File: config.mk
export PLATFORM = ihp-sg13g2
export DESIGN_NAME = traffic_phase_ctrl_flat
export DESIGN_NICKNAME = d
export VERILOG_FILES = /design/src/rtl/traffic_phase_ctrl_if.sv /design/src/rtl/traffic_phase_ctrl.sv /design/src/flat_wrapper.sv
export SDC_FILE = /design/constraint.sdc
export NUM_CORES = 1
export LEC_CHECK = 0
export ABC_AREA = 1
export BUFFER_PORTS_ARGS = -buffer_cell sg13g2_buf_4
export CAP_MARGIN = 30
export CORE_UTILIZATION = 58
export DETAILED_ROUTE_END_ITERATION = 10
export GPL_TIMING_DRIVEN = 0
export PLACE_DENSITY = 0.78
export SYNTH_ARGS = -nofsm -noshare
export SYNTH_HDL_FRONTEND = slang
export SYNTH_SLANG_ARGS = --single-unit
File: constraint.sdc
create_clock -name clk_1Hz -period 2.5 [get_ports clk_1Hz]
set_clock_uncertainty 0.2 [all_clocks]
set_input_delay 0.375 -clock clk_1Hz [delete_from_list [all_inputs] [get_ports clk_1Hz]]
set_output_delay 0.375 -clock clk_1Hz [all_outputs]
set_load 0.01 [all_outputs]
File: src/rtl/traffic_phase_ctrl_if.sv
// Control inputs and display/LED outputs of the traffic phase sequencer.
// master drives the controls; slave is the sequencer itself.
interface traffic_phase_ctrl_if;
    logic       i_en;
    logic       i_ped_req;
    logic       i_night;
    logic [1:0] o_phase;
    logic [3:0] o_tens;
    logic [3:0] o_ones;
    logic       o_ped_ack;
    logic       o_phase_start;

    modport master (
        output i_en, i_ped_req, i_night,
        input  o_phase, o_tens, o_ones, o_ped_ack, o_phase_start
    );

    modport slave (
        input  i_en, i_ped_req, i_night,
        output o_phase, o_tens, o_ones, o_ped_ack, o_phase_start
    );
endinterface

File: src/rtl/traffic_phase_ctrl.sv
// RED/GREEN/YELLOW phase sequencer with BCD countdown, pedestrian
// green shortening, pause and night flash mode.
module traffic_phase_ctrl #(
    parameter int T_RED    = 25,
    parameter int T_GREEN  = 30,
    parameter int T_YELLOW = 5,
    parameter int T_PED    = 5
) (
    input  logic                 clk_1Hz,
    input  logic                 i_rst_n,
    traffic_phase_ctrl_if.slave  bus
);

    typedef enum logic [2:0] {
        S_RED       = 3'd0,
        S_GREEN     = 3'd1,
        S_YELLOW    = 3'd2,
        S_NIGHT_ON  = 3'd3,
        S_NIGHT_OFF = 3'd4
    } state_t;

    localparam logic [6:0] L_RED    = 7'(T_RED);
    localparam logic [6:0] L_GREEN  = 7'(T_GREEN);
    localparam logic [6:0] L_YELLOW = 7'(T_YELLOW);
    localparam logic [6:0] L_PED    = 7'(T_PED);
    localparam logic [3:0] RST_TENS = 4'(T_RED / 10);
    localparam logic [3:0] RST_ONES = 4'(T_RED % 10);

    state_t     state_q, state_d;
    state_t     nxt_state;
    logic [6:0] nxt_len;
    logic [6:0] rem_q, rem_d;
    logic [3:0] tens_q, tens_d;
    logic [3:0] ones_q, ones_d;
    logic [1:0] phase_q, phase_d;
    logic       ped_q, ped_d;
    logic       ack_q, ack_d;
    logic       start_q, start_d;

    always_ff @(posedge clk_1Hz or negedge i_rst_n) begin
        if (!i_rst_n) begin
            state_q <= S_RED;
            rem_q   <= L_RED;
            tens_q  <= RST_TENS;
            ones_q  <= RST_ONES;
            phase_q <= 2'b01;
            ped_q   <= 1'b0;
            ack_q   <= 1'b0;
            start_q <= 1'b0;
        end else begin
            state_q <= state_d;
            rem_q   <= rem_d;
            tens_q  <= tens_d;
            ones_q  <= ones_d;
            phase_q <= phase_d;
            ped_q   <= ped_d;
            ack_q   <= ack_d;
            start_q <= start_d;
        end
    end

    always_comb begin
        nxt_state = S_RED;
        nxt_len   = L_RED;
        unique case (state_q)
            S_RED: begin
                nxt_state = S_GREEN;
                nxt_len   = L_GREEN;
            end
            S_GREEN: begin
                nxt_state = S_YELLOW;
                nxt_len   = L_YELLOW;
            end
            default: begin
                nxt_state = S_RED;
                nxt_len   = L_RED;
            end
        endcase
    end

    // Priority: night > phase advance > pedestrian service > decrement.
    always_comb begin
        state_d = state_q;
        rem_d   = rem_q;
        ped_d   = ped_q | bus.i_ped_req;
        ack_d   = 1'b0;
        start_d = 1'b0;
        if (bus.i_night) begin
            state_d = (state_q == S_NIGHT_ON) ? S_NIGHT_OFF : S_NIGHT_ON;
            rem_d   = 7'd0;
            ped_d   = 1'b0;
        end else begin
            unique case (state_q)
                S_NIGHT_ON, S_NIGHT_OFF: begin
                    state_d = S_RED;
                    rem_d   = L_RED;
                    start_d = 1'b1;
                end
                S_RED, S_GREEN, S_YELLOW: begin
                    if (bus.i_en) begin
                        if (rem_q <= 7'd1) begin
                            state_d = nxt_state;
                            rem_d   = nxt_len;
                            start_d = 1'b1;
                        end else if (state_q == S_GREEN && ped_q) begin
                            ack_d = 1'b1;
                            ped_d = 1'b0;
                            rem_d = (rem_q > L_PED) ? L_PED : rem_q - 7'd1;
                        end else begin
                            rem_d = rem_q - 7'd1;
                        end
                    end
                end
                default: begin
                    state_d = S_RED;
                    rem_d   = L_RED;
                    ped_d   = 1'b0;
                end
            endcase
        end
    end

    always_comb begin
        phase_d = 2'b01;
        unique case (state_d)
            S_RED:       phase_d = 2'b01;
            S_GREEN:     phase_d = 2'b11;
            S_YELLOW:    phase_d = 2'b10;
            S_NIGHT_ON:  phase_d = 2'b10;
            S_NIGHT_OFF: phase_d = 2'b00;
            default:     phase_d = 2'b01;
        endcase
        tens_d = 4'(rem_d / 7'd10);
        ones_d = 4'(rem_d % 7'd10);
    end

    assign bus.o_phase       = phase_q;
    assign bus.o_tens        = tens_q;
    assign bus.o_ones        = ones_q;
    assign bus.o_ped_ack     = ack_q;
    assign bus.o_phase_start = start_q;

endmodule
File: src/flat_wrapper.sv
// flat-port wrapper written by rule: the top's interface ports become plain ports
module traffic_phase_ctrl_flat 
#(
    parameter int T_RED    = 25,
    parameter int T_GREEN  = 30,
    parameter int T_YELLOW = 5,
    parameter int T_PED    = 5
)
  (clk_1Hz, i_rst_n, bus_i_en, bus_i_ped_req, bus_i_night, bus_o_phase, bus_o_tens, bus_o_ones, bus_o_ped_ack, bus_o_phase_start);
  traffic_phase_ctrl_if bus_i ();
  input  logic clk_1Hz;
  input  logic i_rst_n;
  input wire logic [$bits(bus_i.i_en)-1:0] bus_i_en;
  input wire logic [$bits(bus_i.i_ped_req)-1:0] bus_i_ped_req;
  input wire logic [$bits(bus_i.i_night)-1:0] bus_i_night;
  output wire logic [$bits(bus_i.o_phase)-1:0] bus_o_phase;
  output wire logic [$bits(bus_i.o_tens)-1:0] bus_o_tens;
  output wire logic [$bits(bus_i.o_ones)-1:0] bus_o_ones;
  output wire logic [$bits(bus_i.o_ped_ack)-1:0] bus_o_ped_ack;
  output wire logic [$bits(bus_i.o_phase_start)-1:0] bus_o_phase_start;
  assign bus_i.i_en = bus_i_en;
  assign bus_i.i_ped_req = bus_i_ped_req;
  assign bus_i.i_night = bus_i_night;
  assign bus_o_phase = bus_i.o_phase;
  assign bus_o_tens = bus_i.o_tens;
  assign bus_o_ones = bus_i.o_ones;
  assign bus_o_ped_ack = bus_i.o_ped_ack;
  assign bus_o_phase_start = bus_i.o_phase_start;
  traffic_phase_ctrl #(.T_RED(T_RED), .T_GREEN(T_GREEN), .T_YELLOW(T_YELLOW), .T_PED(T_PED)) u_core (.clk_1Hz(clk_1Hz), .i_rst_n(i_rst_n), .bus(bus_i));
endmodule
# Yosys cells after proc, flatten, opt, wreduce, memory -nomap -nowiden
# Index checks and enable logic that the tools add are counted.
word_totals:
  ff_bits: 23
  inputBits: 5
  output_inout_bits: 12
  word_cells: 55
op_classes:
  addsub: 1
  n_div: 2
  order_cmp: 2
  eq_ne: 8
  mux: 28
  bitwise_logic: 1
  n_reduce_logical: 5
op_table:
  columns: ["operator", "count"]
  rows:
  - ["$mux W7", 6]
  - ["$mux W3", 5]
  - ["$eq A3 B2 Y1 const B", 4]
  - ["$mux W1", 12]
  - ["$pmux W5 S2", 1]
  - ["$div A7 B4 Y7 const B", 1]
  - ["$gt A7 B3 Y1 const B", 1]
  - ["$le A7 B1 Y1 const B", 1]
  - ["$mod A7 B4 Y7 const B", 1]
  - ["$sub A7 B1 Y7 const B", 1]
  - ["$eq A3 B1 Y1 const B", 2]
  - ["$eq A3 B3 Y1 const B", 2]
  - ["$pmux W2 S3", 1]
  - ["$pmux W1 S2", 2]
  - ["$pmux W2 S2", 1]
  - ["$reduce_or A2 Y1", 2]
  - ["$logic_not A3 Y1", 1]
  - ["$reduce_or A3 Y1", 1]
  - ["$logic_and A1 B1 Y1", 1]
  - ["$or A1 B1 Y1", 1]

# Longest topological paths before layout
# Gate-level depths: netlist of run 1.
logic_depth:
  word_depth: 9
  depth_mapped: 26

# Worst setup path before layout of run 1
# OpenSTA, ideal clock, no wires.
synth_timing:
  path_type: "input to register"
  start: "in bus_i_en"
  end: "reg u_core.ones_q[1], in the netlist u_core.bus.o_ones[1]"
  setup_time_ns: 0.127
  t_arrival_ns: 1.530
  t_required_ns: 2.173
  path_slack_ns: 0.642
  cell_stages: 19
  path_cell_list: "inv_2 nor2_2 nand3_1 nor2b_2 nand2_2 nand2_2 nand3_1 nand2_2 nand2_2 nand2_2 nand2_1 nand2_1 nand2_2 nand3_1 nand2_2 nand2_1 nand2_2 nand2_2 xnor2_1"
synth_via:
  elab_chain_len: 4
synth_rtl:
  columns: ["item", "line_no", "rtl"]
  rows:
  - ["start: declaration", "flat_wrapper.sv:13", "input wire logic [$bits(bus_i.i_en)-1:0] bus_i_en;"]
  - ["$mux W7", "traffic_phase_ctrl.sv:100", "if (bus.i_en) begin"]
  - ["$mux W7", "traffic_phase_ctrl.sv:93", "unique case (state_q)"]
  - ["$mux W7", "traffic_phase_ctrl.sv:88", "if (bus.i_night) begin"]
  - ["$mod A7 B4 Y7", "traffic_phase_ctrl.sv:134", "ones_d = 4'(rem_d % 7'd10);"]
  - ["via u_core.ones_d[1]", "traffic_phase_ctrl.sv:34", "logic [3:0] ones_q, ones_d;"]
  - ["end signal: assignment", "traffic_phase_ctrl.sv:54", "ones_q <= ones_d;"]
  - ["end: declaration", "traffic_phase_ctrl.sv:34", null]
# The timed path passes the listed nets, and every way through them passes these cells.

# Final worst setup path of run 1
layout_timing:
  start: "reg u_core.rem_q[0]"
  end: "reg u_core.ones_q[2], in the netlist u_core.bus.o_ones[2]"
layout_via:
  elab_chain_len: 8
  word_cells_on_any_way: 10
layout_rtl:
  columns: ["item", "line_no", "rtl"]
  rows:
  - ["start: declaration", "traffic_phase_ctrl.sv:32", "logic [6:0] rem_q, rem_d;"]
  - ["start signal: assignment", "traffic_phase_ctrl.sv:52", "rem_q <= rem_d;"]
  - ["$sub A7 B1 Y7 / $gt A7 B3 Y1 (equally long branches)", "traffic_phase_ctrl.sv:108, traffic_phase_ctrl.sv:110", null]
  - ["$mux W7", "traffic_phase_ctrl.sv:108", "rem_d = (rem_q > L_PED) ? L_PED : rem_q - 7'd1;"]
  - ["$mux W7", "traffic_phase_ctrl.sv:105", "end else if (state_q == S_GREEN && ped_q) begin"]
  - ["$mux W7", "traffic_phase_ctrl.sv:101", "if (rem_q <= 7'd1) begin"]
  - ["$mux W7 (*)", "traffic_phase_ctrl.sv:100", null]
  - ["$mux W7 (*)", "traffic_phase_ctrl.sv:93", null]
  - ["$mux W7 (*)", "traffic_phase_ctrl.sv:88", null]
  - ["$mod A7 B4 Y7 (*)", "traffic_phase_ctrl.sv:134", null]
# Every way passes the cells marked *; elsewhere a longest branch is shown, timed or not.

==> impl_metrics.toml, run 1 <==
[global_routing]
use_metal3 = 0.0844
busiest_layer = "Metal2"
grt_max_degree = 9
grt_antenna_before_repair = 0
grt_use_metal4 = 0.00351
grt_pass1_wl_um = 6870
grt_pass1_vias = 1173
grt_usage = 0.0626
metal2_usage = 0.175
overflow = 0

[logic_synthesis]
synth.avg_cell_area_um2 = 13.4
synth_comb_area_leader = "simple AND/OR/NAND/NOR gates"
synth-xor-area-share = 0.00597
ys_types = 26
synth_simple_gate_area_share = 0.399
syn-num-nets = 186
syn_area_um2 = 2430
synthCells = 181
yosys-mux-area-fraction = 0
ys_warn_count = 1
synth_compound_area_frac = 0.0664
ys_seq_elements = 22
seq_area_frac_synth = 0.443

[timing]
slew_headroom = 0.905
period_share = 0.870
worst_slew_pin_slew_ns = 0.239
fin_setup_tns_ns = 0
max_freq_ghz = 0.460
slew_violations = 0
fin_ws_ns = 0.324
setup_viol = 0
finalHoldViolCount = 0
drv_fanout = 0
whs_ns = 0.133
rsz0062_at_grt = "no"
period_needed_ns = 2.18

[pwr]
switching_power_mw = 0.539
intPower_mw = 0.953
pwr-share-clk = 0.077
power_frac_comb = 0.461
netSwitchingFraction = 0.361
seqPwrFrac = 0.462
totalPowerFinal_mw = 1.49
pwr_density_cell_nw_per_um2 = 544
leakage_nw = 91.0
vdd_drop_max_mv = 17.4

[place]
gp_congestion = 0.440
dpl.hpwl_um = 3170
place_ws_ns = 0.325
place_inst = 200
placed_area_um2 = 2690
io_buffers = 16

[routing]
wl_metal4_um = 257
dr.pass1.iters = 4
drt-metal2-wl_um = 2060
vias_per_cell = 5.77
drtIter0Drc = 63
vias = 1194
drc = 0
drt_wl_total_um = 3910
wl_per_cell_um = 18.9
ant_nets = 0
routed-wl-metal3_um = 1580

[cts]
root_buffer = "buf_2"
post_cts_resized = 0
clock_latency_ns = 0.19
cts_tree = "done"
clock-sinks = 22
cts_inserted_buffers = 5
post-cts-setup-buffers = 0
clockBufferDepth = 2
clk_pin_slew_ns = 0.07
cts_hold_buf = 0
htree_levels = 2

[final_layout]
n_fill_cell = 181
mostFrequentLayoutCells = "nand2_1 (43), inv_1 (26), dfrbpq_1 (22), nand3_1 (21), nand2_2 (20)"
stdcell_count = 207
final_nets = 212
final_common_cell = "nand2_1"
area_growth_syn_to_layout_pct = 12.8
drive_gt1_frac = 0.295
antenna_cells = 0
fin_area_um2 = 2740
final_util = 0.705

[setup_path]
critPathLaunchType = "register"
crit_required_ns = 2.37
cp_data_arrival_time_ns = 2.05
criticalPathCategory = "register to register"
critical_path_peak_fanout = 4
end_kind = "register"

[die]
io_pins = 17
die-area_um2 = 9950
dieWidth_um = 99.7
core_region_area_um2 = 3890
num_rows = 16
die_h_um = 99.7
start_util = 0.625
taps = 0

[worst_hold_path]
min_path_type = "register to register"

[run_status]
status = "complete, no violations"

[run]
cap_violations = 0
-- cell usage after synthesis --
cell	count	area, µm²
nand2_1	43	312
nor3_2	1	16.3
inv_2	5	36.3
nor2_2	7	76.2
xnor2_1	1	14.5
nor4_1	1	10.9
nor2b_2	2	25.4
nand2b_1	1	9.07
nand2_2	20	218
inv_1	24	131
a22oi_1	1	10.8
nand3b_1	1	12.7
buf_1	1	7.26
o21ai_1	7	63.5
inv_4	3	32.7
a21oi_1	5	45.4
dfrbpq_1	22	1080
a21oi_2	1	14.5
a221oi_1	1	14.5
and3_1	1	12.7
or2_2	1	10.9
a21o_1	1	12.7
nand3_1	21	191
nor3_1	1	9.07
nor2b_1	1	9.07
nor2_1	8	58.1
-- layout make-up --
class	count	area, µm²	area share
flip-flops and latches	22	1080	0.393
plain buffers	1	7.26	0.00265
multi-input cells	126	1150	0.418
repair buffers	19	254	0.0927
inverters	32	200	0.0728
clock buffers	5	45.4	0.0165
clock inverters	2	10.9	0.00397
-- kinds of logic (layout without fill, tap and decap cells) --
family	Yosys count	after routing
buffers and inverters	33	59
and+or+nand+nor	109	109
xor gates and xnor gates	1	1
AOI/OAI and AO/OA	16	16
DFF	22	22
-- critical path, stage by stage, from the launching register on --
cell and delay, ns:
dfrbpq_1 0.23, inv_4 0.05, nor2_2 0.11, nand2_2 0.09, inv_2 0.05, nand2_1 0.07
nand2_1 0.05, nand2_1 0.05, nand2_1 0.04, nand2_1 0.05, nand2_1 0.09, nand2_2 0.10
nand2_1 0.09, inv_1 0.06, a22oi_1 0.16, nand3_1 0.15, nand2_1 0.08, nand2_2 0.07
nand2_1 0.05, nand2_2 0.07, nand2_2 0.05, nand2_2 0.05, a21oi_2 0.05
-- power by group through the flow --
stage                     Clock (mW)  Combinational, mW  Sequential, mW
final                          0.116              0.687           0.689
after global routing           0.133              0.774           0.696
after CTS                      0.120              0.686           0.688
after detailed placement           0              0.678           0.697
after global placement             0              0.660           0.696
after floorplan                    0              0.493           0.696
-- flip-flops by register name, summed over array words and instances, names as in the netlist --
| register | cells |
|---|---|
| u_core.rem_q | 7 |
| u_core.bus.o_tens | 4 |
| u_core.bus.o_ones | 3 |
| u_core.state_q | 3 |
| u_core.bus.o_phase | 2 |
| u_core.bus.o_ped_ack | 1 |
| u_core.bus.o_phase_start | 1 |
| u_core.ped_q | 1 |
-- metal layers --
metal,vias to the layer above,part of all wire
Metal1,632,-
Metal2,507,0.53
Metal3,53,0.41
Metal4,2,0.066
Metal5,-,0.0010
-- path summary, 6_finish.rpt --
| kind | slack [ns] | endpoint | cells after the start | start |
|---|---|---|---|---|
| max in group asynchronous | 1.66 | u_core.rem_q[2]$_DFF_PN0_ | 2 | i_rst_n |
| min in group asynchronous | 0.36 | u_core.ped_q$_DFF_PN0_ | 2 | i_rst_n |
| worst max register to register | 0.32 | u_core.bus.o_ones[2]$_DFF_PN1_ | 22 | u_core.rem_q[0]$_DFF_PN1_ |
| worst min-delay path | 0.13 | u_core.rem_q[6]$_DFF_PN0_ | 2 | u_core.rem_q[6]$_DFF_PN0_ |
| worst min register to register | 0.13 | u_core.rem_q[6]$_DFF_PN0_ | 2 | u_core.rem_q[6]$_DFF_PN0_ |
| worst max-delay path | 0.32 | u_core.bus.o_ones[2]$_DFF_PN1_ | 22 | u_core.rem_q[0]$_DFF_PN1_ |
(Power assumes the default switching activity.)
==> run 2, diff against run 1 <==
==> constraint.sdc (replaced) <==
create_clock -name clk_1Hz -period 2.37 [get_ports clk_1Hz]
set_clock_uncertainty 0.2 [all_clocks]
set_input_delay 0.3555 -clock clk_1Hz [delete_from_list [all_inputs] [get_ports clk_1Hz]]
set_output_delay 0.3555 -clock clk_1Hz [all_outputs]
set_load 0.01 [all_outputs]
==> impl_metrics.toml, run 2 (synthesized netlist as in run 1, its figures left out) <==
[die]
die-area_um2 = 9950
num_rows = 16
die_h_um = 99.7
taps = 0
start_util = 0.625
io_pins = 17
dieWidth_um = 99.7
core_region_area_um2 = 3890

[pwr]
pwr_density_cell_nw_per_um2 = 575
vdd_drop_max_mv = 18.5
totalPowerFinal_mw = 1.58
leakage_nw = 89.6

[setup_path]
cp_data_arrival_time_ns = 2.10
end_kind = "register"
criticalPathCategory = "register to register"
reg2reg_slack_ns = 0.15
crit_required_ns = 2.24
cp-startpoint = "u_core.state_q[2]$_DFF_PN0_"
r2r-start = "u_core.state_q[2]$_DFF_PN0_"
critPathLaunchType = "register"
critical_path_peak_fanout = 5

[timing]
max_freq_ghz = 0.449
drv_fanout = 0
worst_slew_pin_slew_ns = 0.239
slew_violations = 0
setup_viol = 0
finalHoldViolCount = 0
slew_headroom = 0.905
period_needed_ns = 2.22
period_share = 0.939

[cts]
cts_tree = "done"
cts_inserted_buffers = 5
clockBufferDepth = 2
clk_pin_slew_ns = 0.07
clock-sinks = 22
root_buffer = "buf_2"
clock_latency_ns = 0.20
htree_levels = 2

[final_layout]
final_nets = 214
largest_register_ffs = 7
area_growth_syn_to_layout_pct = 13.4
stdcell_count = 209
final_common_cell = "nand2_1"
regMostFlops = "u_core.rem_q"
drive_gt1_frac = 0.292
antenna_cells = 0
n_fill_cell = 184
mostFrequentLayoutCells = "nand2_1 (43), inv_1 (26), dfrbpq_1 (22), nand3_1 (21), nand2_2 (20)"

[worst_hold_path]
min_path_type = "primary input to register"
hp-start = "bus_i_night"

[routing]
wl_metal4_um = 191
wl_per_cell_um = 19.2
drtIter0Drc = 88
drc = 0
dr.pass1.iters = 4
ant_nets = 0
drt_wl_total_um = 4010
vias = 1228
drt-metal2-wl_um = 2200
routed-wl-metal3_um = 1620
vias_per_cell = 5.88

[place]
dpl.hpwl_um = 3170
io_buffers = 16
gp_congestion = 0.440
place_inst = 200

[global_routing]
grt_usage = 0.0626
grt_max_degree = 9
grt_antenna_before_repair = 0
grt_pass1_wl_um = 6870
overflow = 0
grt_pass1_vias = 1173

[run]
cap_violations = 0

[run_status]
status = "complete, no violations"
-- run 2: cell types whose count changed in the layout (fill, tap and decap cells not counted) --
cell	delta
buf_1	+2
-- run 2: power breakdown --
group | internal [mW] | total, mW | switching (mW)
Clock | 0.0447 | 0.122 | 0.0773
Combinational | 0.294 | 0.735 | 0.441
Sequential | 0.670 | 0.727 | 0.0565
-- run 2: worst paths after layout --
path	to	cells past startpoint
min in group asynchronous	u_core.ped_q$_DFF_PN0_	2
min reg2reg	u_core.rem_q[6]$_DFF_PN0_	2
max in group asynchronous	u_core.rem_q[2]$_DFF_PN0_	2
max	u_core.bus.o_ones[1]$_DFF_PN0_	23
min	u_core.bus.o_ped_ack$_DFF_PN0_	2
max reg2reg	u_core.bus.o_ones[1]$_DFF_PN0_	23
-- run 2: what timing repair did --
| item | CTS | global route |
|---|---|---|
| resized for setup | 0 | 0 |
| setup buffers | 0 | 2 |
| setup endpoints to repair | 0 | 2 |
| hold buffers | 0 | 0 |
-- run 2: per-layer routing --
metal | part of all wire | GRT usage
Metal2 | 0.55 | 0.175
Metal4 | 0.048 | 0.00351
Metal5 | 0 | 0
Metal3 | 0.40 | 0.0844
-- run 2: stage by stage --
stage	setup TNS (ns)	setup WS, ns	instance area, µm²	utilization	hold WS, ns
after global placement	0	0.280	2660	0.685	0.0989
after detailed placement	0	0.214	2690	0.690	0.115
final	0	0.145	2760	0.708	0.126
after CTS	0	0.208	2740	0.705	0.120
after global routing	-0.0482	-0.0243	2760	0.708	0.105
after floorplan	0	0.514	2430	-	0.0870
-- run 2: critical path, cell delays in order (launching register included) --
cell and delay [ns]:
dfrbpq_1 0.24, inv_4 0.05, nand2_2 0.05, nor3_2 0.17, buf_1 0.12, nand2_2 0.06
nand3_1 0.05, nor2b_2 0.11, nand2_2 0.06, nand2_2 0.06, nand3_1 0.12, nand2_2 0.06
nand2_2 0.06, nand2_2 0.04, nand2_1 0.07, nand2_1 0.07, nand2_2 0.06, nand2_1 0.06
nand2_1 0.08, nand2_2 0.05, nand2_2 0.05, nand2_2 0.04, nand2_2 0.06, xnor2_1 0.09
-- run 2: layout make-up --
| cell class | count | area, µm² | area share |
|---|---|---|---|
| Clock inverter | 2 | 10.9 | 0.00395 |
| Timing Repair Buffer | 21 | 269 | 0.0974 |
| Inverter | 32 | 200 | 0.0724 |
| Multi-Input combinational cell | 126 | 1150 | 0.416 |
| Clock buffer | 5 | 45.4 | 0.0165 |
| Buffer | 1 | 7.26 | 0.00263 |
| Sequential cell | 22 | 1080 | 0.391 |
